`config.mk`:
```
export PLATFORM = ihp-sg13g2
export DESIGN_NAME = spi_target
export DESIGN_NICKNAME = d
export VERILOG_FILES = /design/src/rtl/spi_target.sv
export SDC_FILE = /design/constraint.sdc
export NUM_CORES = 1
export LEC_CHECK = 0
export BUFFER_PORTS_ARGS = -buffer_cell sg13g2_buf_2
export CORE_UTILIZATION = 42
export CTS_CLUSTER_DIAMETER = 150
export CTS_CLUSTER_SIZE = 6
export DETAILED_ROUTE_END_ITERATION = 8
export GPL_ROUTABILITY_DRIVEN = 0
export GPL_TIMING_DRIVEN = 0
export PLACE_DENSITY = 0.61
export SLEW_MARGIN = 20
export SYNTH_ARGS = -nofsm -noshare
export SYNTH_HDL_FRONTEND = slang
export SYNTH_SLANG_ARGS = --single-unit
```
`constraint.sdc`:
```
create_clock -name clk -period 2.4 [get_ports clk]
set_input_delay 0.24 -clock clk [delete_from_list [all_inputs] [get_ports clk]]
set_output_delay 0.24 -clock clk [all_outputs]
set_load 0.02 [all_outputs]
```
`src/rtl/spi_target.sv`:
```
`default_nettype none
// ============================================================================
//  Module      : spi_target
//  Description : SPI mode-0 target. Oversamples csn/sclk/mosi on clk, emits
//                each received byte as a one-cycle pulse and shifts transmit
//                bytes out of a one-entry holding register.
//  Revision    : 1.0 - initial release
// ============================================================================
module spi_target #(
  parameter logic [7:0] DEFAULT_TX  = 8'hFF,
  parameter int         SYNC_STAGES = 2
) (
  input  logic       clk,
  input  logic       reset_n_i,
  input  logic       spi_csn_i,
  input  logic       spi_sclk_i,
  input  logic       spi_mosi_i,
  output logic       spi_miso_o,
  output logic       spi_miso_oe_o,
  output logic [7:0] rx_data_o,
  output logic       rx_valid_o,
  input  logic [7:0] tx_data_i,
  input  logic       tx_valid_i,
  output logic       tx_ready_o,
  output logic       tx_underrun_o,
  output logic       busy_o
);

  typedef enum logic [0:0] {
    ST_IDLE   = 1'b0,
    ST_ACTIVE = 1'b1
  } state_t;

  // Synchronizer chains; the last stage is the clk-domain view of each pin.
  logic [SYNC_STAGES-1:0] csn_sync_q, csn_sync_d;
  logic [SYNC_STAGES-1:0] sclk_sync_q, sclk_sync_d;
  logic [SYNC_STAGES-1:0] mosi_sync_q, mosi_sync_d;
  logic                   csn_prev_q, sclk_prev_q;

  state_t     state_q, state_d;
  logic [2:0] bit_cnt_q, bit_cnt_d;
  logic [7:0] rx_shift_q, rx_shift_d;
  logic [7:0] tx_shift_q, tx_shift_d;
  logic [7:0] hold_q, hold_d;
  logic       hold_full_q, hold_full_d;
  logic       byte_done_q, byte_done_d;
  logic       miso_q, miso_d;
  logic [7:0] rx_data_q, rx_data_d;
  logic       rx_valid_q, rx_valid_d;
  logic       underrun_q, underrun_d;

  logic       csn_s, sclk_s, mosi_s;
  logic       csn_fall, csn_rise, sclk_rise, sclk_fall;
  logic       do_load;
  logic [7:0] load_byte;
  logic [7:0] rx_next;

  // Shift each pin one stage deeper into the clk domain.
  always_comb begin
    csn_sync_d  = {csn_sync_q[SYNC_STAGES-2:0],  spi_csn_i};
    sclk_sync_d = {sclk_sync_q[SYNC_STAGES-2:0], spi_sclk_i};
    mosi_sync_d = {mosi_sync_q[SYNC_STAGES-2:0], spi_mosi_i};
  end

  assign csn_s     = csn_sync_q[SYNC_STAGES-1];
  assign sclk_s    = sclk_sync_q[SYNC_STAGES-1];
  assign mosi_s    = mosi_sync_q[SYNC_STAGES-1];
  assign csn_fall  = csn_prev_q & ~csn_s;
  assign csn_rise  = ~csn_prev_q & csn_s;
  assign sclk_rise = ~sclk_prev_q & sclk_s;
  assign sclk_fall = sclk_prev_q & ~sclk_s;

  // Byte to present at a byte boundary: held data if any, otherwise the filler.
  assign load_byte = hold_full_q ? hold_q : DEFAULT_TX;
  assign rx_next   = {rx_shift_q[6:0], mosi_s};

  // Frame sequencing, shift registers and the tx holding-register handshake.
  always_comb begin
    state_d     = state_q;
    bit_cnt_d   = bit_cnt_q;
    rx_shift_d  = rx_shift_q;
    tx_shift_d  = tx_shift_q;
    hold_d      = hold_q;
    hold_full_d = hold_full_q;
    byte_done_d = byte_done_q;
    miso_d      = miso_q;
    rx_data_d   = rx_data_q;
    rx_valid_d  = 1'b0;
    underrun_d  = 1'b0;
    do_load     = 1'b0;

    // csn edges take priority over any coincident sclk edge.
    if (csn_fall) begin
      state_d     = ST_ACTIVE;
      bit_cnt_d   = 3'd0;
      byte_done_d = 1'b0;
      do_load     = 1'b1;
      miso_d      = load_byte[7];
    end else if (csn_rise) begin
      state_d     = ST_IDLE;
      bit_cnt_d   = 3'd0;
      rx_shift_d  = 8'h00;
      byte_done_d = 1'b0;
      miso_d      = 1'b1;
    end else if (state_q == ST_ACTIVE) begin
      if (sclk_rise) begin
        rx_shift_d = rx_next;
        bit_cnt_d  = bit_cnt_q + 3'd1;
        if (bit_cnt_q == 3'd7) begin
          rx_data_d   = rx_next;
          rx_valid_d  = 1'b1;
          byte_done_d = 1'b1;
        end
      end else if (sclk_fall) begin
        if (byte_done_q) begin
          byte_done_d = 1'b0;
          do_load     = 1'b1;
          miso_d      = load_byte[7];
        end else begin
          tx_shift_d = {tx_shift_q[6:0], 1'b1};
          miso_d     = tx_shift_q[6];
        end
      end
    end

    if (do_load) begin
      tx_shift_d = load_byte;
      if (hold_full_q) hold_full_d = 1'b0;
      else             underrun_d  = 1'b1;
    end

    // Acceptance is based on this cycle's ready, so a byte offered while the
    // holding register is being drained waits until the next cycle.
    if (tx_valid_i && !hold_full_q) begin
      hold_d      = tx_data_i;
      hold_full_d = 1'b1;
    end
  end

  // Register all state; async reset returns every output to its idle value.
  always_ff @(posedge clk or negedge reset_n_i) begin
    if (!reset_n_i) begin
      csn_sync_q  <= '1;
      sclk_sync_q <= '0;
      mosi_sync_q <= '0;
      csn_prev_q  <= 1'b1;
      sclk_prev_q <= 1'b0;
      state_q     <= ST_IDLE;
      bit_cnt_q   <= 3'd0;
      rx_shift_q  <= 8'h00;
      tx_shift_q  <= DEFAULT_TX;
      hold_q      <= 8'h00;
      hold_full_q <= 1'b0;
      byte_done_q <= 1'b0;
      miso_q      <= 1'b1;
      rx_data_q   <= 8'h00;
      rx_valid_q  <= 1'b0;
      underrun_q  <= 1'b0;
    end else begin
      csn_sync_q  <= csn_sync_d;
      sclk_sync_q <= sclk_sync_d;
      mosi_sync_q <= mosi_sync_d;
      csn_prev_q  <= csn_s;
      sclk_prev_q <= sclk_s;
      state_q     <= state_d;
      bit_cnt_q   <= bit_cnt_d;
      rx_shift_q  <= rx_shift_d;
      tx_shift_q  <= tx_shift_d;
      hold_q      <= hold_d;
      hold_full_q <= hold_full_d;
      byte_done_q <= byte_done_d;
      miso_q      <= miso_d;
      rx_data_q   <= rx_data_d;
      rx_valid_q  <= rx_valid_d;
      underrun_q  <= underrun_d;
    end
  end

  assign spi_miso_o    = miso_q;
  assign spi_miso_oe_o = (state_q == ST_ACTIVE);
  assign busy_o        = (state_q == ST_ACTIVE);
  assign rx_data_o     = rx_data_q;
  assign rx_valid_o    = rx_valid_q;
  assign tx_ready_o    = ~hold_full_q;
  assign tx_underrun_o = underrun_q;

endmodule
`default_nettype wire

```
==> impl_metrics.env, run 1 <==
export IMPL_cp_start_kind="flip-flop"
export IMPL_grt_pass1_wl_um=8340
export IMPL_worst_pin_slew_ns=0.355
export IMPL_critical_path_max_stage_delay_ns=0.23
export IMPL_cts_setup_buffers=0
export IMPL_clock_latency_ns=0.23
export IMPL_period_minus_slack_ns=1.26
export IMPL_rsz0062_at_grt="false"
export IMPL_arrival_ns=1.37
export IMPL_max_slew_margin=0.858
export IMPL_synth_warning_count=1
export IMPL_worst_path_max_fanout=8
export IMPL_fp_dieArea_mm2=0.0159
export IMPL_critPathRequiredTime_ns=2.51
export IMPL_ys_flop_type="dfrbpq_1"
export IMPL_wl_um=4860
export IMPL_powerDensity_mw_per_mm2=452
export IMPL_synth_fp_nets=160
export IMPL_n_tap_cell=0
export IMPL_drc=0
export IMPL_ys_top_cells_by_count="dfrbpq_1 (47), mux2_1 (27), nor2_1 (12)"
export IMPL_maxCapViolations=0
export IMPL_internal_power_w=0.00150
export IMPL_wl_per_cell_um=25.2
export IMPL_ys_seq_area_frac=0.660
export IMPL_place_hpwl_um=3720
export IMPL_p_leak_nw=268
export IMPL_irDropWorstVdd_mv=4.03
export IMPL_cts_tree="built"
export IMPL_grt_overflow=0
export IMPL_io_pins=28
export IMPL_cp_end_kind="flip-flop"
export IMPL_areaGrowthSynthToFinish_pct=13.0
export IMPL_status="complete, no violations"
export IMPL_finish_utilization=0.500
export IMPL_synthTopCellsByArea="dfrbpq_1 (66%), mux2_1 (14%), a21o_1 (3.6%)"
export IMPL_antenna_found_initial=0
export IMPL_worst_slack_ns=1.14
export IMPL_drt_iter0_markers=43
export IMPL_synth_seq_cells=47
export IMPL_postCtsHoldBufs=0
export IMPL_fanout_violations=0
export IMPL_max_freq_mhz=794
export IMPL_sw_frac_of_total=0.161
export IMPL_die_y_um=126
export IMPL_netlist_instances=146
export IMPL_die_width_um=126
export IMPL_setup_viol=0
export IMPL_ant_nets=0
export IMPL_cp_slowest_cell="dfrbpq_1"
export IMPL_combPwrFrac=0.116
export IMPL_timing_hold_ws_ns=0.0984
export IMPL_drive_gt1_frac=0.228
export IMPL_htree_num_levels=3
export IMPL_netlist_area_leader_share=0.660
export IMPL_grt_use_total=0.0483
export IMPL_synth_area_per_cell_um2=23.9
export IMPL_synth_area_mm2=0.00349
export IMPL_core_area_mm2=0.00789
export IMPL_initial_utilization=0.442
export IMPL_p_sw_w=0.000287
export IMPL_finalMaxSlewViolations=0
export IMPL_clock_path_buffers=2
export IMPL_p_seq_frac=0.719
export IMPL_fin_nets=208
export IMPL_dr_total_vias=1152
export IMPL_yosysMostFrequentCell="dfrbpq_1"
export IMPL_clockPowerShare=0.165
export IMPL_r2r_slack_ns=1.14
export IMPL_cp_cell_sequence="nand3b_1 -> buf_4 -> nor2_2 -> nor2b_2 -> buf_8 -> buf_1 -> mux2_1"
export IMPL_ys_types=21
export IMPL_grt_pass1_vias=1340
export IMPL_port_buffers=27
export IMPL_numCtsBuffers=9
export IMPL_grt_max_degree=9
export IMPL_report_final_hold_viol_count=0
export IMPL_path_clk_slew_ns=0.05
export IMPL_dp_slack_ns=1.14
export IMPL_setup_tns_ns=0
export IMPL_antenna_cells=0
export IMPL_viasPerCell=5.97
export IMPL_cts_root_buf="buf_4"
export IMPL_clock_sinks=47
export IMPL_fin_skew_ns=0.00444
export IMPL_firstDrtPassIters=4
export IMPL_hp_class="input port to flip-flop"
export IMPL_crit_type="flip-flop to flip-flop"
export IMPL_cts_repair_resized=0
export IMPL_rows=23
export IMPL_synth_area_leader_cell="dfrbpq_1"
export IMPL_finalCritPeriodShare=0.524
[flip-flops by register name (all words and copies together), names as in the netlist]
signal	count
hold_q	8
sclk_prev_q	1
spi_miso_o	1
mosi_sync_q	2
busy_o	1
csn_prev_q	1
byte_done_q	1
bit_cnt_q	3
sclk_sync_q	2
rx_data_o	8
csn_sync_q	2
rx_valid_o	1
rx_shift_q	7
tx_underrun_o	1
tx_shift_q	7
hold_full_q	1
[path summary, 6_finish.rpt]
check	start	to	depth (start not counted)
setup / recovery	busy_o	rx_data_o[4]	7
hold reg to reg	csn_sync_q[0]	csn_sync_q[1]	0
max in group asynchronous	reset_n_i	hold_full_q	4
min in group asynchronous	reset_n_i	rx_shift_q[4]	3
setup reg to reg	busy_o	rx_data_o[4]	7
hold / removal	spi_mosi_i	mosi_sync_q[0]	1
[critical path, delay by kind of cell (launching register included)]
family	cells	cell delay, ns
buffers and inverters	3	0.40
flip-flops	1	0.23
multiplexers	1	0.21
AND/OR/NAND/NOR	3	0.31
[final cells by class]
type	instances	area [um^2]
repair buffers	37	318
flip-flops and latches	47	2300
inverters	8	43.5
multi-input cells	86	1080
plain buffers	5	67.1
clock inverters	1	5.44
fillers	437	3940
clock buffers	9	131
[cells by family after synthesis]
group	Yosys count	synth area share
buffers and inverters	13	0.0317
AO/OA/AOI/OAI	15	0.0494
AND/OR/NAND/NOR	41	0.106
multiplexers	27	0.140
XOR/XNOR	3	0.0125
flip-flops	47	0.660
[power by group through the flow]
stage | registers [W] | logic (W) | clock network (W)
6_report | 0.00128 | 0.000207 | 0.000294
2_1_floorplan | 0.00128 | 0.000154 | 0
3_5_place_dp | 0.00130 | 0.000210 | 0
5_1_grt | 0.00129 | 0.000234 | 0.000337
4_1_cts | 0.00128 | 0.000211 | 0.000304
3_3_place_gp | 0.00129 | 0.000200 | 0
[metrics by stage]
| stage | std cells | power [W] | cell area [um^2] |
|---|---|---|---|
| final | 193 | 0.00178 | 3940 |
| after global routing | 193 | 0.00187 | 3940 |
| after CTS | 193 | 0.00180 | 3940 |
| after detailed placement | 183 | 0.00151 | 3810 |
| after global placement | 173 | 0.00149 | 3730 |
| after floorplan | 146 | 0.00144 | 3490 |
[per-layer routing]
| layer | share of wire | wire (um) | global-route usage |
|---|---|---|---|
| Metal2 | 0.54 | 2610 | 0.119 |
| Metal3 | 0.45 | 2190 | 0.0793 |
| Metal4 | 0.011 | 52 | 0 |
| Metal5 | 0 | 0 | 0 |
[layout by cell type (no fill, tap or decap), drive strengths merged]
cell type / n
buf: 51
dfrbpq: 47
mux2: 27
nor2: 14
nor2b: 12
a21o: 10
inv: 9
o21ai: 5
nand2: 5
nand3: 3
xnor2: 3
nand3b: 2
nor3: 2
nand2b: 2
and4: 1
(Power assumes the default switching activity.)
==> inputs of run 2 (changes only) <==
Clock period 2.4 ns to 1.2 ns, I/O delays scaled along.
==> impl_metrics.env, run 2 (synthesis gave the netlist of run 1 again) <==
export IMPL_drc=0
export IMPL_port_buffers=27
export IMPL_grt_use_total=0.0484
export IMPL_core_area_mm2=0.00789
export IMPL_drive_gt1_frac=0.240
export IMPL_wl_metal3_um=2190
export IMPL_status="complete, no violations"
export IMPL_grt_max_degree=9
export IMPL_fin_skew_ns=0.00447
export IMPL_worst_pin_slew_ns=0.354
export IMPL_p_seq_frac=0.717
export IMPL_arrival_ns=1.20
export IMPL_initial_utilization=0.442
export IMPL_firstDrtPassIters=4
export IMPL_clockPowerShare=0.165
export IMPL_clock_sinks=47
export IMPL_htree_num_levels=3
export IMPL_path_clk_slew_ns=0.05
export IMPL_hold_depth=3
export IMPL_fin_nets=211
export IMPL_place_hpwl_um=3720
export IMPL_rows=23
export IMPL_grt_pass1_vias=1344
export IMPL_reg2reg_to="rx_data_o[4]"
export IMPL_wl_per_cell_um=24.8
export IMPL_setup_viol=0
export IMPL_r2r_slack_ns=0.11
export IMPL_cp_start_kind="flip-flop"
export IMPL_worst_path_max_fanout=8
export IMPL_viasPerCell=5.92
export IMPL_hp_class="input port to flip-flop"
export IMPL_irDropWorstVdd_mv=7.28
export IMPL_worst_slack_ns=0.107
export IMPL_finish_utilization=0.508
export IMPL_wl_um=4860
export IMPL_internal_power_w=0.00300
export IMPL_numCtsBuffers=9
export IMPL_cp_end_kind="flip-flop"
export IMPL_dr_total_vias=1161
export IMPL_fanout_violations=0
export IMPL_die_width_um=126
export IMPL_io_pins=28
export IMPL_critPathRequiredTime_ns=1.31
export IMPL_cts_setup_buffers=0
export IMPL_max_freq_mhz=915
export IMPL_p_sw_w=0.000577
export IMPL_combPwrFrac=0.118
export IMPL_period_minus_slack_ns=1.09
export IMPL_ant_nets=0
export IMPL_report_final_hold_viol_count=0
export IMPL_grt_overflow=0
export IMPL_rsz0062_at_grt="false"
export IMPL_sw_frac_of_total=0.161
export IMPL_min_to="hold_q[0]"
export IMPL_max_slew_margin=0.859
export IMPL_dp_slack_ns=-0.0553
export IMPL_clock_path_buffers=2
export IMPL_hp_start="tx_data_i[0]"
export IMPL_fp_dieArea_mm2=0.0159
export IMPL_dr_max_layer_used="Metal4"
export IMPL_cts_tree="built"
export IMPL_powerDensity_mw_per_mm2=893
export IMPL_layout_common_cells="dfrbpq_1 (46), mux2_1 (27), buf_2 (27), buf_4 (12), nor2_1 (12)"
export IMPL_rr_worst_depth=7
export IMPL_die_y_um=126
export IMPL_finalCritPeriodShare=0.911
export IMPL_routed_wl_metal4_um=70
export IMPL_timing_rr_start="busy_o"
export IMPL_crit_type="flip-flop to flip-flop"
export IMPL_clock_latency_ns=0.23
export IMPL_final_common_cell="dfrbpq_1"
export IMPL_grt_pass1_wl_um=8370
export IMPL_areaGrowthSynthToFinish_pct=14.8
export IMPL_drt_metal2_wl_um=2600
export IMPL_p_leak_nw=266
export IMPL_antenna_found_initial=0
export IMPL_crit_start="busy_o"
export IMPL_fillerInstances=434
export IMPL_cts_root_buf="buf_4"
export IMPL_antenna_cells=0
export IMPL_finalMaxSlewViolations=0
export IMPL_n_tap_cell=0
export IMPL_maxCapViolations=0
export IMPL_drt_iter0_markers=40
[run 2: final cells by class]
type	count	area, um^2	area share
Clock inverter	1	5.44	0.00136
Clock buffer	9	131	0.0326
Sequential cell	47	2300	0.575
Timing Repair Buffer	40	374	0.0933
Inverter	8	43.5	0.0109
Multi-Input combinational cell	86	1080	0.270
Buffer	5	67.1	0.0168
[run 2: critical path, stage by stage (launching register included)]
cell	delay [ns]
dfrbpq_2	0.21
nand3b_1	0.10
buf_4	0.11
nor2_2	0.07
nor2b_2	0.12
buf_8	0.08
buf_4	0.11
mux2_1	0.17
[run 2: how the worst max path moves through the flow]
stage / to / slack, ns
floorplan: tx_shift_q[1] / 0.19
global placement: tx_shift_q[6] / 0.18
detailed placement: rx_data_o[4] / -0.06
CTS: rx_data_o[1] / 0.02
global route: rx_data_o[2] / 0.02
finish: rx_data_o[4] / 0.11
[run 2: repair_timing]
action	4_1_cts	5_1_grt
endpoints found under the setup margin	8	8
resized for setup	1	3
gates cloned	0	0
hold endpoints to repair	3	0
hold buffers	3	0
[run 2: power groups by stage]
stage	Clock, W	Combinational [W]	Sequential [W]
after floorplan	0	0.000309	0.00256
after global placement	0	0.000399	0.00259
after detailed placement	0	0.000420	0.00260
after CTS	0.000608	0.000428	0.00257
after global routing	0.000673	0.000475	0.00259
final	0.000590	0.000421	0.00256
[run 2: stage by stage]
step / hold WS, ns / power, W / std cells / cell area (um^2) / TNS, ns
6_report: 0.0607 / 0.00358 / 196 / 4000 / 0
4_1_cts: 0.0494 / 0.00361 / 196 / 3990 / 0
3_5_place_dp: 0.185 / 0.00302 / 183 / 3810 / -0.406
5_1_grt: 0.0404 / 0.00374 / 196 / 4000 / 0
3_3_place_gp: 0.185 / 0.00299 / 173 / 3730 / 0
2_1_floorplan: 0.152 / 0.00287 / 146 / 3490 / 0
[run 2: routing by layer]
| metal | global-route usage | vias up |
|---|---|---|
| Metal1 | - | 625 |
| Metal2 | 0.119 | 524 |
| Metal3 | 0.0791 | 12 |
| Metal4 | 0 | 0 |
| Metal5 | 0 | - |
==> inputs of run 3 (changes only) <==
Clock period 1.2 ns to 1.25 ns, I/O delays scaled along.
==> impl_metrics.env, run 3 (synthesis gave the netlist of run 1 again) <==
export IMPL_p_leak_nw=266
export IMPL_hp_start="tx_data_i[0]"
export IMPL_max_slew_margin=0.859
export IMPL_finalCritPeriodShare=0.900
export IMPL_drt_metal2_wl_um=2600
export IMPL_status="complete, no violations"
export IMPL_rsz0062_at_grt="false"
export IMPL_cp_end_kind="flip-flop"
export IMPL_cp_start_kind="flip-flop"
export IMPL_clockPowerShare=0.165
export IMPL_timing_rr_start="busy_o"
export IMPL_place_hpwl_um=3720
export IMPL_combPwrFrac=0.118
export IMPL_sw_frac_of_total=0.161
export IMPL_routed_wl_metal4_um=70
export IMPL_ant_nets=0
export IMPL_grt_max_degree=9
export IMPL_firstDrtPassIters=4
export IMPL_arrival_ns=1.23
export IMPL_p_seq_frac=0.717
export IMPL_clock_path_buffers=2
export IMPL_io_pins=28
export IMPL_fp_dieArea_mm2=0.0159
export IMPL_report_final_hold_viol_count=0
export IMPL_fin_nets=211
export IMPL_p_sw_w=0.000554
export IMPL_r2r_slack_ns=0.13
export IMPL_grt_pass1_vias=1344
export IMPL_rr_worst_depth=7
export IMPL_cts_setup_buffers=0
export IMPL_grt_pass1_wl_um=8370
export IMPL_finalMaxSlewViolations=0
export IMPL_min_to="hold_q[0]"
export IMPL_initial_utilization=0.442
export IMPL_dr_max_layer_used="Metal4"
export IMPL_cts_tree="built"
export IMPL_internal_power_w=0.00288
export IMPL_powerDensity_mw_per_mm2=858
export IMPL_final_common_cell="dfrbpq_1"
export IMPL_grt_overflow=0
export IMPL_dr_total_vias=1161
export IMPL_die_y_um=126
export IMPL_port_buffers=27
export IMPL_maxCapViolations=0
export IMPL_period_minus_slack_ns=1.12
export IMPL_antenna_cells=0
export IMPL_viasPerCell=5.92
export IMPL_antenna_found_initial=0
export IMPL_grt_use_total=0.0484
export IMPL_layout_common_cells="dfrbpq_1 (47), mux2_1 (27), buf_2 (27), buf_4 (12), nor2_1 (12)"
export IMPL_finish_utilization=0.507
export IMPL_hp_class="input port to flip-flop"
export IMPL_wl_um=4860
export IMPL_fanout_violations=0
export IMPL_htree_num_levels=3
export IMPL_areaGrowthSynthToFinish_pct=14.7
export IMPL_dpl_cell_area_mm2=0.00381
export IMPL_numCtsBuffers=9
export IMPL_clock_sinks=47
export IMPL_n_tap_cell=0
export IMPL_wl_metal3_um=2190
export IMPL_clock_latency_ns=0.23
export IMPL_worst_path_max_fanout=8
export IMPL_hold_depth=3
export IMPL_path_clk_slew_ns=0.05
export IMPL_reg2reg_to="rx_data_o[4]"
export IMPL_critPathRequiredTime_ns=1.36
export IMPL_worst_pin_slew_ns=0.354
export IMPL_drt_iter0_markers=40
export IMPL_wl_per_cell_um=24.8
export IMPL_crit_type="flip-flop to flip-flop"
export IMPL_timing_hold_ws_ns=0.0657
export IMPL_max_freq_mhz=889
export IMPL_setup_tns_ns=0
export IMPL_rows=23
export IMPL_final_cell_area_mm2=0.00400
export IMPL_drive_gt1_frac=0.235
export IMPL_core_area_mm2=0.00789
export IMPL_irDropWorstVdd_mv=6.99
export IMPL_die_width_um=126
export IMPL_setup_viol=0
export IMPL_drc=0
export IMPL_cts_root_buf="buf_4"
export IMPL_fin_skew_ns=0.00447
## run 3: power groups by stage
| stage | Clock (W) | Combinational, W | Sequential (W) |
|---|---|---|---|
| 2_1_floorplan | 0 | 0.000297 | 0.00246 |
| 3_3_place_gp | 0 | 0.000383 | 0.00249 |
| 3_5_place_dp | 0 | 0.000403 | 0.00249 |
| 4_1_cts | 0.000584 | 0.000411 | 0.00247 |
| 5_1_grt | 0.000646 | 0.000456 | 0.00249 |
| 6_report | 0.000567 | 0.000404 | 0.00246 |
## run 3: area by class of cell
type                       count  area [um^2]
multi-input combinational     86         1080
clock inverter                 1         5.44
buffer                         5         67.1
sequential                    47         2300
inverter                       8         43.5
fill                         434         3880
timing repair buffer          40          374
clock buffer                   9          131
## run 3: routing by layer
layer	up-vias	global-route usage
Metal3	12	0.0791
Metal5	-	0
Metal2	524	0.119
Metal4	0	0
Metal1	625	-
## run 3: how the worst max path moves through the flow
| stage | end | start |
|---|---|---|
| final | rx_data_o[4] | busy_o |
| after CTS | rx_data_o[1] | busy_o |
| after detailed placement | rx_data_o[4] | busy_o |
| after floorplan | tx_shift_q[1] | busy_o |
| after global placement | tx_shift_q[6] | busy_o |
| after global routing | rx_data_o[2] | busy_o |
## run 3: critical path: stages (launching register included)
cell	delay, ns
dfrbpq_1	0.23
nand3b_1	0.11
buf_4	0.11
nor2_2	0.07
nor2b_2	0.12
buf_8	0.08
buf_4	0.11
mux2_1	0.17
## run 3: per-stage QoR
step	total power, W	setup slack, ns	instances
finish	0.00343	0.125	196
global placement	0.00287	0.227	173
detailed placement	0.00289	-0.00527	183
global route	0.00359	0.0307	196
CTS	0.00346	0.0663	196
floorplan	0.00276	0.238	146
## run 3: timing repair
action | CTS | global route
hold endpoints to repair | 3 | 0
resized for setup | 1 | 2
hold buffers | 3 | 0
endpoints found under the setup margin | 8 | 8
